File: src/rtl/s_verify.sv
// Read-back checker for s_mem: sweeps all 256 words and verifies S[i] == i.
// The expected value travels alongside each read through a READ_LATENCY-deep address pipeline.
module s_verify #(
    parameter int READ_LATENCY = 1
) (
    input  logic       clk,
    input  logic       rst,
    input  logic       en,
    output logic       rdy,
    output logic [7:0] addr,
    input  logic [7:0] rddata,
    output logic       done,
    output logic       pass,
    output logic [7:0] err_addr,
    output logic [7:0] err_data
);

    typedef enum logic [1:0] {IDLE, READ, DRAIN, REPORT} state_t;

    localparam logic [1:0] DRAIN_LAST = 2'(READ_LATENCY - 1);

    state_t     state_q;
    state_t     state_d;
    logic [1:0] drain_q;

    logic [READ_LATENCY-1:0] vld_pipe;
    logic [7:0]              adr_pipe [READ_LATENCY];

    logic       mis_q;
    logic [7:0] cap_addr_q;
    logic [7:0] cap_data_q;

    logic       accept;
    logic       drain_end;
    logic       cmp_valid;
    logic [7:0] cmp_exp;
    logic       cmp_miss;

    assign accept    = (state_q == IDLE) && en;
    assign drain_end = (state_q == DRAIN) && (drain_q == DRAIN_LAST);
    assign cmp_valid = vld_pipe[READ_LATENCY-1];
    assign cmp_exp   = adr_pipe[READ_LATENCY-1];
    assign cmp_miss  = cmp_valid && (rddata != cmp_exp);

    always_ff @(posedge clk) begin
        if (rst) begin
            state_q <= IDLE;
        end else begin
            state_q <= state_d;
        end
    end

    always_comb begin
        state_d = state_q;
        rdy     = 1'b0;
        done    = 1'b0;
        case (state_q)
            IDLE: begin
                rdy = 1'b1;
                if (en) state_d = READ;
            end
            READ: begin
                if (addr == 8'hFF) state_d = DRAIN;
            end
            DRAIN: begin
                if (drain_q == DRAIN_LAST) state_d = REPORT;
            end
            REPORT: begin
                done    = 1'b1;
                state_d = IDLE;
            end
            default: state_d = IDLE;
        endcase
    end

    // addr saturates at 255 through DRAIN and REPORT, back to 0 once idle.
    always_ff @(posedge clk) begin
        if (rst) begin
            addr    <= 8'h00;
            drain_q <= 2'd0;
        end else begin
            case (state_q)
                IDLE: begin
                    addr    <= 8'h00;
                    drain_q <= 2'd0;
                end
                READ: begin
                    if (addr != 8'hFF) addr <= addr + 8'd1;
                    drain_q <= 2'd0;
                end
                DRAIN: begin
                    drain_q <= drain_q + 2'd1;
                end
                REPORT: begin
                    addr    <= 8'h00;
                    drain_q <= 2'd0;
                end
                default: begin
                    addr    <= 8'h00;
                    drain_q <= 2'd0;
                end
            endcase
        end
    end

    always_ff @(posedge clk) begin
        if (rst) begin
            vld_pipe <= '0;
            for (int i = 0; i < READ_LATENCY; i++) adr_pipe[i] <= 8'h00;
        end else begin
            vld_pipe[0] <= (state_q == READ);
            adr_pipe[0] <= addr;
            for (int i = 1; i < READ_LATENCY; i++) begin
                vld_pipe[i] <= vld_pipe[i-1];
                adr_pipe[i] <= adr_pipe[i-1];
            end
        end
    end

    // Only the first mismatch of a sweep is kept.
    always_ff @(posedge clk) begin
        if (rst) begin
            mis_q      <= 1'b0;
            cap_addr_q <= 8'h00;
            cap_data_q <= 8'h00;
        end else if (accept) begin
            mis_q      <= 1'b0;
            cap_addr_q <= 8'h00;
            cap_data_q <= 8'h00;
        end else if (cmp_miss && !mis_q) begin
            mis_q      <= 1'b1;
            cap_addr_q <= cmp_exp;
            cap_data_q <= rddata;
        end
    end

    // The final compare lands in the last DRAIN cycle, so fold it in directly.
    always_ff @(posedge clk) begin
        if (rst) begin
            pass     <= 1'b0;
            err_addr <= 8'h00;
            err_data <= 8'h00;
        end else if (drain_end) begin
            pass <= !(mis_q || cmp_miss);
            if (mis_q) begin
                err_addr <= cap_addr_q;
                err_data <= cap_data_q;
            end else if (cmp_miss) begin
                err_addr <= cmp_exp;
                err_data <= rddata;
            end else begin
                err_addr <= 8'h00;
                err_data <= 8'h00;
            end
        end
    end

endmodule

File: config.mk
export PLATFORM = asap7
export DESIGN_NAME = s_verify
export DESIGN_NICKNAME = d
export VERILOG_FILES = /design/src/rtl/s_verify.sv
export SDC_FILE = /design/constraint.sdc
export NUM_CORES = 1
export LEC_CHECK = 0
export ABC_AREA = 1
export BUFFER_PORTS_ARGS = -buffer_cell BUFx2_ASAP7_75t_R
export CAP_MARGIN = 20
export CORE_MARGIN = 1
export CORE_UTILIZATION = 45
export CORNER = BC
export CTS_CLUSTER_SIZE = 8
export DETAILED_ROUTE_END_ITERATION = 16
export PLACE_DENSITY = 0.67
export SLEW_MARGIN = 20
export SYNTH_ARGS = -nofsm -noshare
export SYNTH_HDL_FRONTEND = slang
export SYNTH_SLANG_ARGS = --single-unit
File: constraint.sdc
# times in ps, capacitances in fF
create_clock -name clk -period 256 [get_ports clk]
set_input_delay 25.6 -clock clk [delete_from_list [all_inputs] [get_ports clk]]
set_output_delay 25.6 -clock clk [all_outputs]
set_load 1 [all_outputs]
File: asap7_excerpts/config.mk
# Some lines of asap7/config.mk
# A value set with ?= is a default, which the design's own settings replace.
export DONT_USE_CELLS          = *x1p*_ASAP7* *xp*_ASAP7*
export DONT_USE_CELLS          += SDF* ICG*
export IO_PLACER_H             ?= M4
export IO_PLACER_V             ?= M5
export MIN_ROUTING_LAYER       ?= M2
export MIN_CLK_ROUTING_LAYER   ?= M4
export MAX_ROUTING_LAYER       ?= M7
File: asap7_excerpts/tech.lef
# Some lines of asap7/lef/asap7_tech_1x_201209.lef
LAYER M1
  TYPE ROUTING ;
  DIRECTION VERTICAL ;
  PITCH 0.036 ;
  WIDTH 0.018 ;
END M1
LAYER M2
  TYPE ROUTING ;
  DIRECTION HORIZONTAL ;
  WIDTH 0.018 ;
  PITCH 0.045 0.036 ;
END M2
LAYER M3
  TYPE ROUTING ;
  DIRECTION VERTICAL ;
  PITCH 0.036 ;
  WIDTH 0.018 ;
END M3
LAYER M4
  TYPE ROUTING ;
  DIRECTION HORIZONTAL ;
  PITCH 0.048 ;
  WIDTH 0.024 ;
END M4
LAYER M5
  TYPE ROUTING ;
  DIRECTION VERTICAL ;
  PITCH 0.048 ;
  WIDTH 0.024 ;
END M5
LAYER M6
  TYPE ROUTING ;
  DIRECTION HORIZONTAL ;
  PITCH 0.064 ;
  WIDTH 0.032 ;
END M6
LAYER M7
  TYPE ROUTING ;
  DIRECTION VERTICAL ;
  PITCH 0.064 ;
  WIDTH 0.032 ;
  TYPE ROUTING ;
  DIRECTION VERTICAL ;
END M7
# Some lines of asap7/lef/asap7sc7p5t_28_R_1x_220121a.lef
SITE asap7sc7p5t
  CLASS CORE ;
  SIZE 0.054 BY 0.270 ;
END asap7sc7p5t
File: asap7_excerpts/setRC.tcl
# Some lines of asap7/setRC.tcl
# kohm/um and fF/um, for estimates until the routed wires are extracted.
set_layer_rc -layer M2 -resistance 4.62311E-02 -capacitance 1.84542E-01
set_layer_rc -layer M3 -resistance 3.63251E-02 -capacitance 1.53955E-01
set_layer_rc -layer M4 -resistance 2.03083E-02 -capacitance 1.89434E-01
set_layer_rc -layer M5 -resistance 1.93005E-02 -capacitance 1.71593E-01
set_layer_rc -layer M6 -resistance 1.18619E-02 -capacitance 1.76146E-01
set_layer_rc -layer M7 -resistance 1.25311E-02 -capacitance 1.47030E-01
set_wire_rc -signal -resistance 3.23151E-02 -capacitance 1.73323E-01
set_wire_rc -clock -resistance 5.13971E-02 -capacitance 1.44549E-01
File: asap7_excerpts/cells.lib
/* An excerpt, not the whole library; the values are those that the flow read. Cells: for some kinds
   of gate, the type with the most instances after synthesis of run 1. It also covers part of the
   worst setup path after synthesis of run 1. Some of that path's arcs have their delay table, in
   full. Of an arc's conditions, only those that set its delay on the path are kept. Units and
   nominal conditions, the same in each file, are given once. Everything else is left out. */
/* asap7/lib/NLDM/asap7sc7p5t_AO_RVT_FF_nldm_211120.lib.gz */
library (asap7sc7p5t_AO_RVT_FF_nldm_211120) {
  delay_model : table_lookup;
  capacitive_load_unit (1,ff);
  leakage_power_unit : "1pW";
  time_unit : "1ps";
  voltage_unit : "1V";
  nom_temperature : 0;
  nom_voltage : 0.77;
  operating_conditions (PVT_0P77V_0C) {
    process : 1;
    temperature : 0;
    voltage : 0.77;
  }
  cell (AOI21x1_ASAP7_75t_R) {
    area : 0.11664;
    leakage_power () {
      value : 80.7926;
    }
    pin (Y) {
      direction : output;
      function : "(!A1 * !B) + (!A2 * !B)";
      max_capacitance : 23.04;
    }
    pin (A1) {
      direction : input;
      capacitance : 1.23979;
    }
    pin (A2) {
      direction : input;
      capacitance : 1.08977;
    }
    pin (B) {
      direction : input;
      capacitance : 1.24162;
    }
  }
}
/* asap7/lib/NLDM/asap7sc7p5t_INVBUF_RVT_FF_nldm_220122.lib.gz */
library (asap7sc7p5t_INVBUF_RVT_FF_nldm_211120) {
  cell (INVx1_ASAP7_75t_R) {
    area : 0.04374;
    leakage_power () {
      value : 32.6162;
    }
    pin (Y) {
      direction : output;
      function : "!A";
      max_capacitance : 46.08;
    }
    pin (A) {
      direction : input;
      capacitance : 0.683716;
    }
  }
}
/* asap7/lib/NLDM/asap7sc7p5t_OA_RVT_FF_nldm_211120.lib.gz */
library (asap7sc7p5t_OA_RVT_FF_nldm_211120) {
  lu_table_template (delay_template_7x7_x1) {
    variable_1 : input_net_transition;
    variable_2 : total_output_net_capacitance;
  }
  cell (OAI21x1_ASAP7_75t_R) {
    area : 0.11664;
    pin (Y) {
      direction : output;
      function : "(!A1 * !A2) + (!B)";
      max_capacitance : 46.08;
      timing () {
        related_pin : "B";
        timing_sense : negative_unate;
        timing_type : combinational;
        when : "(!A1 * A2)";
        cell_fall (delay_template_7x7_x1) {
          index_1 ("5, 10, 20, 40, 80, 160, 320");
          index_2 ("0.72, 1.44, 2.88, 5.76, 11.52, 23.04, 46.08");
          values ( \
            "6.41503, 7.94793, 10.8912, 16.7177, 28.2227, 51.147, 97.0031", \
            "7.78411, 9.36725, 12.2977, 18.1639, 29.6751, 52.5956, 98.4508", \
            "9.66994, 11.7389, 15.2334, 21.1872, 32.652, 55.5896, 101.466", \
            "12.1052, 14.8063, 19.3571, 26.8192, 38.8282, 61.7045, 107.501", \
            "15.1958, 18.5703, 24.6103, 34.2527, 49.8587, 74.4561, 119.809", \
            "19.0765, 23.6156, 31.3625, 44.044, 64.2325, 95.8091, 145.462", \
            "23.9002, 29.6323, 39.6863, 56.1053, 82.5741, 124.173, 187.561" \
          );
        }
      }
    }
    pin (A1) {
      direction : input;
      capacitance : 1.23921;
    }
    pin (A2) {
      direction : input;
      capacitance : 1.07892;
    }
    pin (B) {
      direction : input;
      capacitance : 1.37889;
    }
  }
}
/* asap7/lib/NLDM/asap7sc7p5t_SIMPLE_RVT_FF_nldm_211120.lib.gz */
library (asap7sc7p5t_SIMPLE_RVT_FF_nldm_250407) {
  lu_table_template (delay_template_7x7) {
    variable_1 : input_net_transition;
    variable_2 : total_output_net_capacitance;
  }
  cell (NAND3x1_ASAP7_75t_R) {
    area : 0.16038;
    pin (Y) {
      direction : output;
      function : "(!A) + (!B) + (!C)";
      max_capacitance : 46.08;
      timing () {
        related_pin : "A";
        timing_sense : negative_unate;
        timing_type : combinational;
        cell_rise (delay_template_7x7) {
          index_1 ("5, 10, 20, 40, 80, 160, 320");
          index_2 ("0.72, 1.44, 2.88, 5.76, 11.52, 23.04, 46.08");
          values ( \
            "7.12961, 9.28674, 13.3664, 21.1675, 36.4305, 66.7343, 127.234", \
            "8.72899, 10.8343, 14.9172, 22.7867, 38.1283, 68.4893, 129.019", \
            "11.1919, 13.8669, 18.2093, 26.0992, 41.4956, 71.9561, 132.534", \
            "14.7761, 18.2424, 23.8799, 32.908, 48.3704, 78.898, 139.546", \
            "20.2389, 24.7138, 32.1917, 43.9108, 62.196, 92.8937, 153.411", \
            "28.9161, 34.7815, 44.5006, 59.8166, 83.8355, 120.64, 181.924", \
            "43.3181, 50.9037, 63.4919, 83.7438, 115.192, 163.625, 237.752" \
          );
        }
      }
    }
    pin (A) {
      direction : input;
      capacitance : 1.42068;
    }
    pin (B) {
      direction : input;
      capacitance : 1.38196;
    }
    pin (C) {
      direction : input;
      capacitance : 1.33341;
    }
  }
}
/* asap7/lib/NLDM/asap7sc7p5t_SEQ_RVT_FF_nldm_220123.lib */
library (asap7sc7p5t_SEQ_RVT_FF_nldm_220123) {
  cell (DFFHQNx1_ASAP7_75t_R) {
    area : 0.2916;
    leakage_power () {
      value : 150.698;
    }
    pin (QN) {
      direction : output;
      function : "IQN";
      max_capacitance : 46.08;
    }
    pin (CLK) {
      direction : input;
      capacitance : 0.52201;
    }
    pin (D) {
      direction : input;
      capacitance : 0.62135;
    }
    ff (IQN,IQNN) {
      clocked_on : "CLK";
      next_state : "!D";
    }
  }
}
# Word-level counts from Yosys, hierarchy flattened
# Memories as Yosys holds them, arrays and structs flattened.
# Cells that the tools add are included.
# classes
n_addsub	2
eq_ne	10
muxes	18
reduce_logical	16
# ops
cell	n
two-way mux 8 bit	6
case mux 8 bit (2 select lines)	1
adder 8 x 1 -> 8 bit (second input constant)	1
== test 8 bit (second input constant)	1
!= test 8 bit	1
!= test 8 bit (second input constant)	1
case mux 2 bit (4 select lines)	1
OR reduction 8 bit	1
two-way mux 1 bit	6
two-way mux 2 bit	3
!= test 2 bit (second input constant)	3
== test 2 bit (second input constant)	2
logical AND 1 bit	4
zero test 2 bit	2
case mux 2 bit (2 select lines)	1
OR reduction 2 bit	2
AND reduction 3 bit	1
OR reduction 3 bit	1
adder 2 x 1 -> 2 bit (second input constant)	1
== test 2 x 1 -> 1 bit (second input constant)	1
zero test 1 bit	2
!= test 2 x 1 -> 1 bit (second input constant)	1
AND reduction 2 bit	1
nonzero test 2 bit	1
logical OR 1 bit	1
# word_totals
regBits	47
ramBits	8
in_bits	11
out_inout_bits	27
elab_cells	57
mem_count	1
# mem_list
name	words	word_bits	read_ports	rd_clocked_by_memory_dff	write_ports	line_no	source
adr_pipe	1	8	1	0	1	27	logic [7:0] adr_pipe [READ_LATENCY];

# Longest topological paths before layout
# Gate-level depths: netlist of run 1.
# logic_depth
word_depth	4
mapped_depth	8
depth_no_buf	7

# Worst setup path before layout of run 1
# OpenSTA, ideal clock, no wires.
# synth_timing
path_type	reg2reg
from	register addr[0]
to	register addr[5]
setup_ps	11.1
arrival_ps	163.2
required_time_ps	244.9
setup_slack_ps	81.7
stages_incl_launch_ff	8
n_path_buf	0
period_less_slack_ps	174.3
cell_sequence	DFFHQNx1 NOR2x2 NAND2x1 NOR2x2 NAND3x1 OAI21x1 NAND2x1 OAI21x1
# synth_between
elab_chain_len	3
# synth_lines
item	line_no	source
start: declaration	10	output logic [7:0] addr,
start signal: assignment	88	if (addr != 8'hFF) addr <= addr + 8'd1;
adder 8 x 1 -> 8 bit / != test 8 bit (equally long branches)	88	
two-way mux 8 bit / != test 2 bit (equally long branches)	n/a	
case mux 8 bit (2 select lines) / AND reduction 2 bit (equally long branches)	n/a	
# Several ways; a longest one is shown, not always the timed one. The select of a mux whose other input is x is not followed.
# A chain may end at the register's enable or synchronous reset.

# Worst setup path in the final report of run 1
# layout_timing
from	memory adr_pipe[0][4]
to	register cap_addr_q[2]
# layout_between
elab_chain_len	4
# layout_lines
item	line_no	source
start: declaration	27	
memory read (1 x 8 bit)	n/a	
!= test 8 bit	43	assign cmp_miss = cmp_valid && (rddata != cmp_exp);
logical AND 1 bit	43	
logical AND 1 bit	130	end else if (cmp_miss && !mis_q) begin
end signal: assignment	132	cap_addr_q <= cmp_exp;
end: declaration	30	logic [7:0] cap_addr_q;
# Every way passes these cells.

# The excerpt's cells in the synthesized netlist of run 1
# synth_cell_usage
cell	n	total_area_um2
INVx1	58	2.537
DFFHQNx1	55	16.038
AOI21x1	38	4.432
OAI21x1	20	2.333
NAND3x1	17	2.726
types not in the excerpt (18)	133	13.807
total	321	41.874

# Cell delays on the worst setup path before layout of run 1
# OpenSTA, ideal clock, no wires.
# synth_launch
path_type	reg2reg
launch_clock_arrival_ps	0.0
# synth_arcs
cell	pins	edges	input_slew_ps	fanout	output_load_fF	cell_delay_ps
DFFHQNx1	CLK->QN	rise->rise	0.0	5	5.42	49.0
NOR2x2	A->Y	rise->fall	40.1	3	2.69	16.4
NAND2x1	A->Y	fall->rise	18.2	2	3.15	18.8
NOR2x2	B->Y	rise->fall	25.3	4	4.59	15.1
NAND3x1	A->Y	fall->rise	22.0	2	2.16	16.5
OAI21x1	A2->Y	rise->fall	24.4	8	6.71	22.0
NAND2x1	B->Y	fall->rise	37.6	1	1.38	16.2
OAI21x1	B->Y	rise->fall	18.5	1	0.62	9.1
# synth_capture
arrival_ps	163.2
required_time_ps	244.9
setup_slack_ps	81.7

==> summary.txt, run 1 <==
Outcome
  – Outcome: completed

Die
  – Height of the die: 11.6 um
  – I/O pin count: 38
  – Die Area: 136 sq um
  – Initial Utilization: 0.461
  – Num rows: 35
  – Die Wd: 11.6 um
  – Core Area: just over 90 sq um

Placement
  – Pre-CTS setup slack: 63.5 ps
  – Port buffer count: 37
  – Post-DP HPWL: approximately 500 um
  – Post-DP Area: 45.5 sq um
  – GPL Wtd Cong: 0.522

Critical path
  – CP max stage cell: DFFHQNx1
  – Critical-path cell list: XOR2x2, NAND2x1, NOR2x1, AOI21x1, BUFx3, NAND3x1, AOI21x1
  – Worst EP arrival: approximately 230 ps
  – Crit Path Class: reg2reg
  – Endpoint type of the worst setup path: flop
  – Worst R2R Start: adr_pipe[0][4]
  – Worst Path Max Fanout: 7
  – Slowest stage delay, CP: 52 ps
  – Critical Path Most Common Cell: AOI21x1
  – FF-to-FF path depth: 7
  – Critical Path RT: between 200 and 300 ps
  – RR Endpoint: cap_addr_q[2]
  – CP startpoint kind: flop
  – Reg2reg setup slack: 58 ps

Global routing
  – M3 usage: 0.129
  – GRT Max-Usage Layer: M2
  – GRT Util Overall: 0.0640
  – Pin count of the biggest net entering global routing: 33
  – Vias in the first global route: 2,528
  – Grt M2 use: 0.143
  – Overflow after GRT: 0
  – M4 Resource Use GR: 0.0228
  – First-pass GRT wire length: roughly 1.1 mm

Logic synthesis
  – Net count after synthesis: 332
  – Cell count after synthesis: approximately 320
  – Synth warn: 1
  – Post-synthesis sequential area ratio: 0.383
  – Yosys reg bits: 55
  – Cell area after synthesis: between 40 and 50 sq um
  – Syn_area_per_cell: 0.130 sq um
  – Post-synthesis cell type count: 23

Timing
  – Max-slew violation count: 0
  – Final setup viols: 0
  – Setup ws final: 58.4 ps
  – Clock skew: ~3.5 ps
  – Hold Violations, Final: 0
  – Setup tns final: 0 ps
  – Max_slew headroom: 0.513
  – Fin crit share: 0.772
  – Worst-Margin Slew: about 160 ps
  – Highest clock rate: 5060 MHz
  – Final Critical Period: 198 ps
  – RSZ-0062 raised after global routing: no

Route
  – Via density: 6.12
  – Via Count: 2,594
  – Drt first-iter violations: 34
  – DRC violations left: 0
  – 1st-pass router iterations: 2
  – Routed WL: 687 um
  – Final ANT Viol Nets: 0
  – WL/cell: 1.62 um

Hold path
  – Hold path startpoint: rddata[4]
  – Hold Path Stages: 3
  – Endpoint, Worst Hold: err_data[4]
  – Class of the worst hold path: in2reg

Cells and area
  – Share of layout cells above drive strength 1: 0.268
  – Most common cell after layout, fill and taps aside: INVx1
  – Design area: approximately 46 sq um
  – Net count, final: 366
  – Commonest cells after routing, fill and taps aside: 58 x INVx1, 55 x DFFHQNx1, 43 x BUFx2
  – Layout area overhead: 9.75%
  – Antenna cells: 0
  – # fillers: ~530
  – Finished Core Util: 0.506

CTS
  – CTS clock-pin slew for the worst setup and hold paths: 34 ps
  – CTS Sinks: 55
  – TritonCTS buffer count: 5
  – Setup Fix Bufs, Post-CTS: 0
  – CTS resizes: 0
  – Worst-skew pair later-pin latency: 41 ps
  – H-tree depth: 2
  – CTS hold repair buffers: 0
  – CTS tree: done
  – Clock Tree Buf Depth: 2
  – Clk root buf: BUFx2

Power and ir drop
  – Pwr dens: approximately 11,000 mW/mm^2
  – Max VDD drop: roughly 2800 uV
  – Leakage: 27.9 nW

Flow run
  – Max Cap Viol: 0
-- power by group --
part	total, mW	internal [mW]	switching [mW]
clock	0.127	0.0318	0.0950
sequential	0.330	0.326	0.00354
combinational	0.0591	0.0212	0.0379
-- synth_stat cells (all sizes together) --
master	count	area, sq um
OA21	19	1.94
DFFHQN	55	16.0
AOI21	38	4.43
NAND2	20	1.75
AO21	21	1.84
NAND3	17	2.73
BUF	16	1.62
AND3	5	0.437
XNOR2	8	1.28
NOR2	26	2.45
AO221	1	0.146
AND2	4	0.408
XOR2	11	1.76
AND4	1	0.102
OAI21	20	2.33
INV	59	2.61
-- registers in the layout, indices dropped and copies added (netlist names), 2 cells and up --
register / cells
addr: 8
adr_pipe: 8
cap_addr_q: 8
cap_data_q: 8
drain_q: 2
err_addr: 8
err_data: 8
state_q: 2
-- critical path, delay by kind of cell, from the launching register on --
family	cells	cell delay, ps
buf+inv	1	30
simple gates	3	34
xor+xnor	1	24
compound gates	2	42
flops	1	52
-- stage by stage --
step | power, mW | hold WS, ps | std cells
after floorplan | 0.394 | 35.2 | 321
after global placement | 0.402 | 40.5 | 418
after detailed placement | 0.402 | 40.9 | 418
after CTS | 0.519 | 6.48 | 424
after global routing | 0.528 | 5.93 | 424
final | 0.515 | 5.96 | 424
-- kinds of logic after synthesis --
logic type	synth area share
flip-flops	0.383
AO/OA/AOI/OAI	0.255
buffers and inverters	0.101
AND/OR/NAND/NOR	0.188
XOR/XNOR	0.0728
-- worst max path at each step --
stage / start / to / slack, ps / cells after the start
after floorplan: addr[0] / addr[5] / 82 / 7
after global placement: adr_pipe[0][4] / err_addr[2] / 65 / 7
after detailed placement: adr_pipe[0][4] / err_addr[2] / 64 / 7
after CTS: adr_pipe[0][4] / cap_addr_q[0] / 59 / 7
after global routing: adr_pipe[0][4] / cap_addr_q[2] / 51 / 7
final: adr_pipe[0][4] / cap_addr_q[2] / 58 / 7
-- cell type report --
class                   count  area [sq um]  share of cell area
clock buffers               6         0.437             0.00952
inverters                  59          2.61              0.0568
multi-input cells         191          21.6               0.470
flip-flops and latches     55          16.0               0.349
well taps                  70          2.04              0.0444
repair buffers             43          3.22              0.0701
-- per-layer routing --
metal | vias to the layer above | wire (um)
M1 | 1078 | -
M2 | 1391 | 286
M3 | 105 | 326
M4 | 20 | 54
M5 | 0 | 18
M6 | 0 | 0
M7 | - | 0
Note: power is estimated with default switching activity, not from simulation.
==> run 2: changes to the inputs <==
- clock period: 256 -> 200 ps (I/O delays scaled with it)
==> run 2 against run 1 <==
Against the previous run: hold slack got worse by 5.2 ps; core utilization up 1.0 points; die area is the same; sequential share of layout area down 0.71 points; cell area rose by 2.1%; flip-flop and latch count unchanged; clock power up 52%; combinational power grew 36%; worst setup slack got worse by 42 ps; critical endpoint is now cap_addr_q[1]; highest routed layer unchanged.
==> summary.txt, run 2 (synthesis results as in run 1) <==
Outcome
  – Outcome: completed

Cells and area
  – Share of layout cells above drive strength 1: 0.287
  – Layout area overhead: 12.0%
  – Antenna cells: 0
  – Commonest cells after routing, fill and taps aside: 58 x INVx1, 55 x DFFHQNx1, 44 x BUFx2
  – Finished Core Util: 0.516
  – Non-filler instance count after layout: 433
  – Most common cell after layout, fill and taps aside: INVx1
  – Net count, final: between 300 and 400

CTS
  – Worst-skew pair later-pin latency: 43 ps
  – Clk root buf: BUFx2
  – H-tree depth: 2
  – CTS Sinks: 55
  – Clock Tree Buf Depth: 2
  – Setup Fix Bufs, Post-CTS: 0
  – TritonCTS buffer count: 5
  – CTS clock-pin slew for the worst setup and hold paths: roughly 35 ps
  – CTS tree: done

Placement
  – Pre-CTS setup slack: roughly 21 ps
  – Port buffer count: 37
  – Dpl cells: ~420
  – GPL Wtd Cong: 0.522
  – Post-DP HPWL: 502 um

Timing
  – Setup tns final: 0 ps
  – Hold Violations, Final: 0
  – Final setup viols: 0
  – Setup ws final: 16.0 ps
  – Final Critical Period: roughly 180 ps
  – Max-slew violation count: 0
  – Highest clock rate: 5430 MHz
  – Fin crit share: 0.920
  – RSZ-0062 raised after global routing: no
  – Clock skew: 3.69 ps
  – Final hold slack: 0.793 ps
  – Worst-Margin Slew: a little under 90 ps
  – Max_slew headroom: 0.720

Power and ir drop
  – Sequential Power Share: 0.606
  – Int Pwr: 0.513 mW
  – Leakage: just under 30 nW
  – Clock power frac: 0.278
  – Sw frac: 0.262
  – Max VDD drop: 4440 uV
  – Switching component of the power: 0.182 mW
  – Pwr dens: 14,800 mW/mm^2
  – Combinational share of power: 0.115

Route
  – WL/cell: 1.50 um
  – Via density: approximately 5.8
  – Final ANT Viol Nets: 0
  – DRC violations left: 0
  – Via Count: 2,522
  – Drt first-iter violations: 51
  – 1st-pass router iterations: 3
  – Routed WL: 648 um

Die
  – Num rows: 35
  – Die Area: around 140 sq um
  – Height of the die: 11.6 um
  – Die Wd: 11.6 um
  – I/O pin count: 38
  – Initial Utilization: 0.461
  – Core Area: approximately 91 sq um

Hold path
  – Class of the worst hold path: in2reg

Critical path
  – Critical Path RT: 231 ps
  – Worst Path Max Fanout: 9
  – Reg2reg setup slack: 16 ps
  – CP startpoint kind: flop
  – Endpoint type of the worst setup path: flop
  – Worst EP arrival: 215 ps
  – Crit Path Class: reg2reg

Global routing
  – First-pass GRT wire length: 1.12 mm
  – Vias in the first global route: between 2k and 2.5k
  – Overflow after GRT: 0
  – Pin count of the biggest net entering global routing: 33
  – GRT Util Overall: 0.0624

Flow run
  – Max Cap Viol: 0
[run 2: cell count changes in the layout (fill, tap and decap cells not counted)]
cell / before / now
BUFx6f: 0 / 2
BUFx4f: 0 / 2
BUFx3: 6 / 10
BUFx2: 43 / 44
[run 2: metrics by stage]
stage,cell area [sq um],power [mW]
floorplan,41.9,0.504
global placement,46.2,0.518
detailed placement,46.2,0.518
CTS,46.9,0.701
global route,46.9,0.716
finish,46.9,0.695
[run 2: cell type report]
type	count	area, sq um
Clock buffer	8	0.671
Tap cell	70	2.04
Fill cell	494	43.9
Timing Repair Buffer	50	3.94
Inverter	59	2.61
Sequential cell	55	16.0
Multi-Input combinational cell	191	21.6
[run 2: power groups by stage]
stage | logic (mW) | clock network [mW] | registers [mW]
4_1_cts | 0.0811 | 0.198 | 0.422
2_1_floorplan | 0.0680 | 0 | 0.436
3_3_place_gp | 0.0804 | 0 | 0.438
3_5_place_dp | 0.0805 | 0 | 0.438
6_report | 0.0801 | 0.193 | 0.421
5_1_grt | 0.0842 | 0.209 | 0.422
[run 2: critical path: stages, from the launching register on]
cell and delay (ps):
DFFHQNx1 51, XOR2x2 24, NAND2x1 10, NOR2x1 11
AOI21x1 25, BUFx6f 25, NAND3x1 14, AOI21x1 11
[run 2: worst paths after layout]
path | start | endpoint | depth (start not counted)
min | rddata[6] | err_data[6] | 3
max reg2reg | adr_pipe[0][5] | cap_addr_q[1] | 7
max | adr_pipe[0][5] | cap_addr_q[1] | 7
min reg2reg | drain_q[0] | drain_q[0] | 1
[run 2: timing repair]
item                      4_1_cts  5_1_grt
hold endpoints to repair        1        0
hold buffers                    1        0
resized for setup               0        0
[run 2: per-layer routing]
metal | share of wire | up-vias | wire length (um) | global-route usage
M2 | 0.43 | 1316 | 277 | 0.145
M7 | 0 | - | 0 | 0
M6 | 0 | 0 | 0 | 0
M1 | - | 1094 | - | -
M3 | 0.46 | 93 | 296 | 0.120
M4 | 0.085 | 19 | 55 | 0.0225
M5 | 0.029 | 0 | 19 | 0.0174
==> run 3: changes to the inputs <==
- CELL_PAD_IN_SITES_DETAIL_PLACEMENT: not set -> 2
- CELL_PAD_IN_SITES_GLOBAL_PLACEMENT: not set -> 2
- CORE_UTILIZATION: 45 -> 38
- PLACE_DENSITY: 0.67 -> 0.81
==> run 3 against run 2 <==
Against the previous run: via count rose by 5.4%; worst setup slack got worse by 3.1 ps; final cell count up 1.8%; register-to-register slack lost 3 ps; flip-flop and latch count is the same; first-iteration DRC count fell by 18%; combinational power rose by 4.4%; core utilization decreased by 7.4 points; critical path depth is the same.
==> summary.txt, run 3 (synthesis results as in run 1) <==
Critical path
  – Critical Path Most Common Cell: AOI21x1
  – RR Endpoint: cap_addr_q[6]
  – Reg2reg setup slack: roughly 13 ps
  – Endpoint type of the worst setup path: flop
  – Worst EP arrival: between 200 and 250 ps
  – CP startpoint kind: flop
  – CP max stage cell: DFFHQNx1
  – Critical-path cell list: XOR2x2, NAND2x1, NOR2x1, AOI21x1, BUFx6f, NAND3x1, AOI21x1
  – Worst R2R Start: adr_pipe[0][2]
  – Worst Path Max Fanout: 14
  – FF-to-FF path depth: 7
  – Crit Path Class: reg2reg
  – Critical Path RT: 231 ps
  – Slowest stage delay, CP: about 52 ps

Route
  – Final ANT Viol Nets: 0
  – DRC violations left: 0
  – Drt first-iter violations: 42
  – 1st-pass router iterations: 2
  – WL/cell: 1.81 um
  – Via Count: 2,659
  – Routed WL: 798 um
  – Via density: 6.03

CTS
  – CTS hold repair buffers: 3
  – Clock Tree Buf Depth: 2
  – TritonCTS buffer count: 5
  – CTS tree: done
  – Clk root buf: BUFx2
  – CTS clock-pin slew for the worst setup and hold paths: 36 ps
  – Setup Fix Bufs, Post-CTS: 0
  – CTS Sinks: 55
  – CTS resizes: 0
  – Worst-skew pair later-pin latency: 44 ps
  – H-tree depth: 2

Power and ir drop
  – Sequential Power Share: 0.588
  – Combinational share of power: 0.117
  – Clock power frac: 0.295
  – Pwr dens: 15,100 mW/mm^2
  – Switching component of the power: 0.185 mW
  – Sw frac: 0.259
  – Leakage: 29.2 nW
  – Max VDD drop: 5390 uV
  – Int Pwr: 0.530 mW

Outcome
  – Outcome: completed

Die
  – Height of the die: 12.5 um
  – I/O pin count: 38
  – Die Area: between 150 and 200 sq um
  – Num rows: 38
  – Die Wd: ~12 um
  – Initial Utilization: 0.392
  – Core Area: 107 sq um

Hold path
  – Hold path startpoint: rddata[3]
  – Hold Path Stages: 3
  – Endpoint, Worst Hold: err_data[3]
  – Class of the worst hold path: in2reg

Timing
  – Clock skew: about 5.1 ps
  – Fin crit share: 0.935
  – Max_slew headroom: 0.769
  – Max-slew violation count: 0
  – Hold Violations, Final: 0
  – Final Critical Period: 187 ps
  – Highest clock rate: 5350 MHz
  – Setup tns final: 0 ps
  – Worst-Margin Slew: approximately 74 ps
  – RSZ-0062 raised after global routing: no
  – Final setup viols: 0

Global routing
  – GRT Max-Usage Layer: M2
  – Pin count of the biggest net entering global routing: 24
  – First-pass GRT wire length: 1.29 mm
  – M4 Resource Use GR: 0.0186
  – Overflow after GRT: 0
  – GRT Util Overall: 0.0662
  – M3 usage: 0.136
  – Vias in the first global route: roughly 2.7k
  – Grt M2 use: 0.149

Cells and area
  – Finished Core Util: 0.443
  – Commonest cells after routing, fill and taps aside: 58 x INVx1, 55 x DFFHQNx1, 45 x BUFx2
  – Antenna cells: 0
  – Net count, final: roughly 380
  – Layout area overhead: 13.1%
  – Most common cell after layout, fill and taps aside: INVx1
  – Share of layout cells above drive strength 1: 0.290

Placement
  – Port buffer count: 37
  – GPL Wtd Cong: 0.532
  – Post-DP HPWL: just over 600 um

Flow run
  – Max Cap Viol: 0
-- run 3: cell count changes in the layout (fill, tap and decap cells not counted) --
cell and change:
BUFx4f -1, BUFx2 +1, BUFx12 +1, BUFx3 +1
-- run 3: power by group through the flow --
| stage | logic, mW | registers [mW] | clock network, mW |
|---|---|---|---|
| finish | 0.0836 | 0.421 | 0.211 |
| global route | 0.0878 | 0.421 | 0.223 |
| CTS | 0.0846 | 0.421 | 0.214 |
| detailed placement | 0.0831 | 0.437 | 0 |
| global placement | 0.0824 | 0.436 | 0 |
| floorplan | 0.0680 | 0.436 | 0 |
-- run 3: metrics by stage --
step                      cell area, sq um  hold slack [ps]  setup WS (ps)  std cells  total power, mW
after floorplan                       41.9             29.6           25.7        321            0.504
after global placement                46.4             40.7           21.1        431            0.519
after detailed placement              46.4             40.5           18.2        431            0.520
after CTS                             47.4            0.185           14.1        441            0.719
after global routing                  47.4            0.239           4.39        441            0.732
final                                 47.4            0.256           12.9        441            0.715
-- run 3: worst max-delay path by stage --
| stage | from | end | slack (ps) | cells past startpoint |
|---|---|---|---|---|
| final | adr_pipe[0][2] | cap_addr_q[6] | 13 | 7 |
| after global routing | adr_pipe[0][2] | cap_addr_q[6] | 4 | 7 |
| after CTS | adr_pipe[0][2] | cap_addr_q[6] | 14 | 7 |
| after detailed placement | addr[1] | addr[5] | 18 | 7 |
| after global placement | adr_pipe[0][2] | err_addr[6] | 21 | 7 |
| after floorplan | addr[0] | addr[5] | 26 | 7 |
-- run 3: final cells by class --
cell class | count | area (sq um)
multi-input combinational | 191 | 21.6
timing repair buffer | 53 | 4.17
inverter | 59 | 2.61
sequential | 55 | 16.0
tap | 76 | 2.22
fill | 699 | 59.6
clock buffer | 7 | 0.714
-- run 3: critical path, delay by kind of cell (launching register included) --
family	cells	cell delay [ps]
flip-flops	1	52
AND/OR/NAND/NOR	3	35
AO/OA/AOI/OAI	2	32
buffers and inverters	1	28
XOR/XNOR	1	24
-- run 3: per-layer routing --
layer  routed length, um  part of all wire
M3                   391              0.49
M5                    20             0.025
M6                     0                 0
M7                     0                 0
M4                    39             0.049
M2                   346              0.43
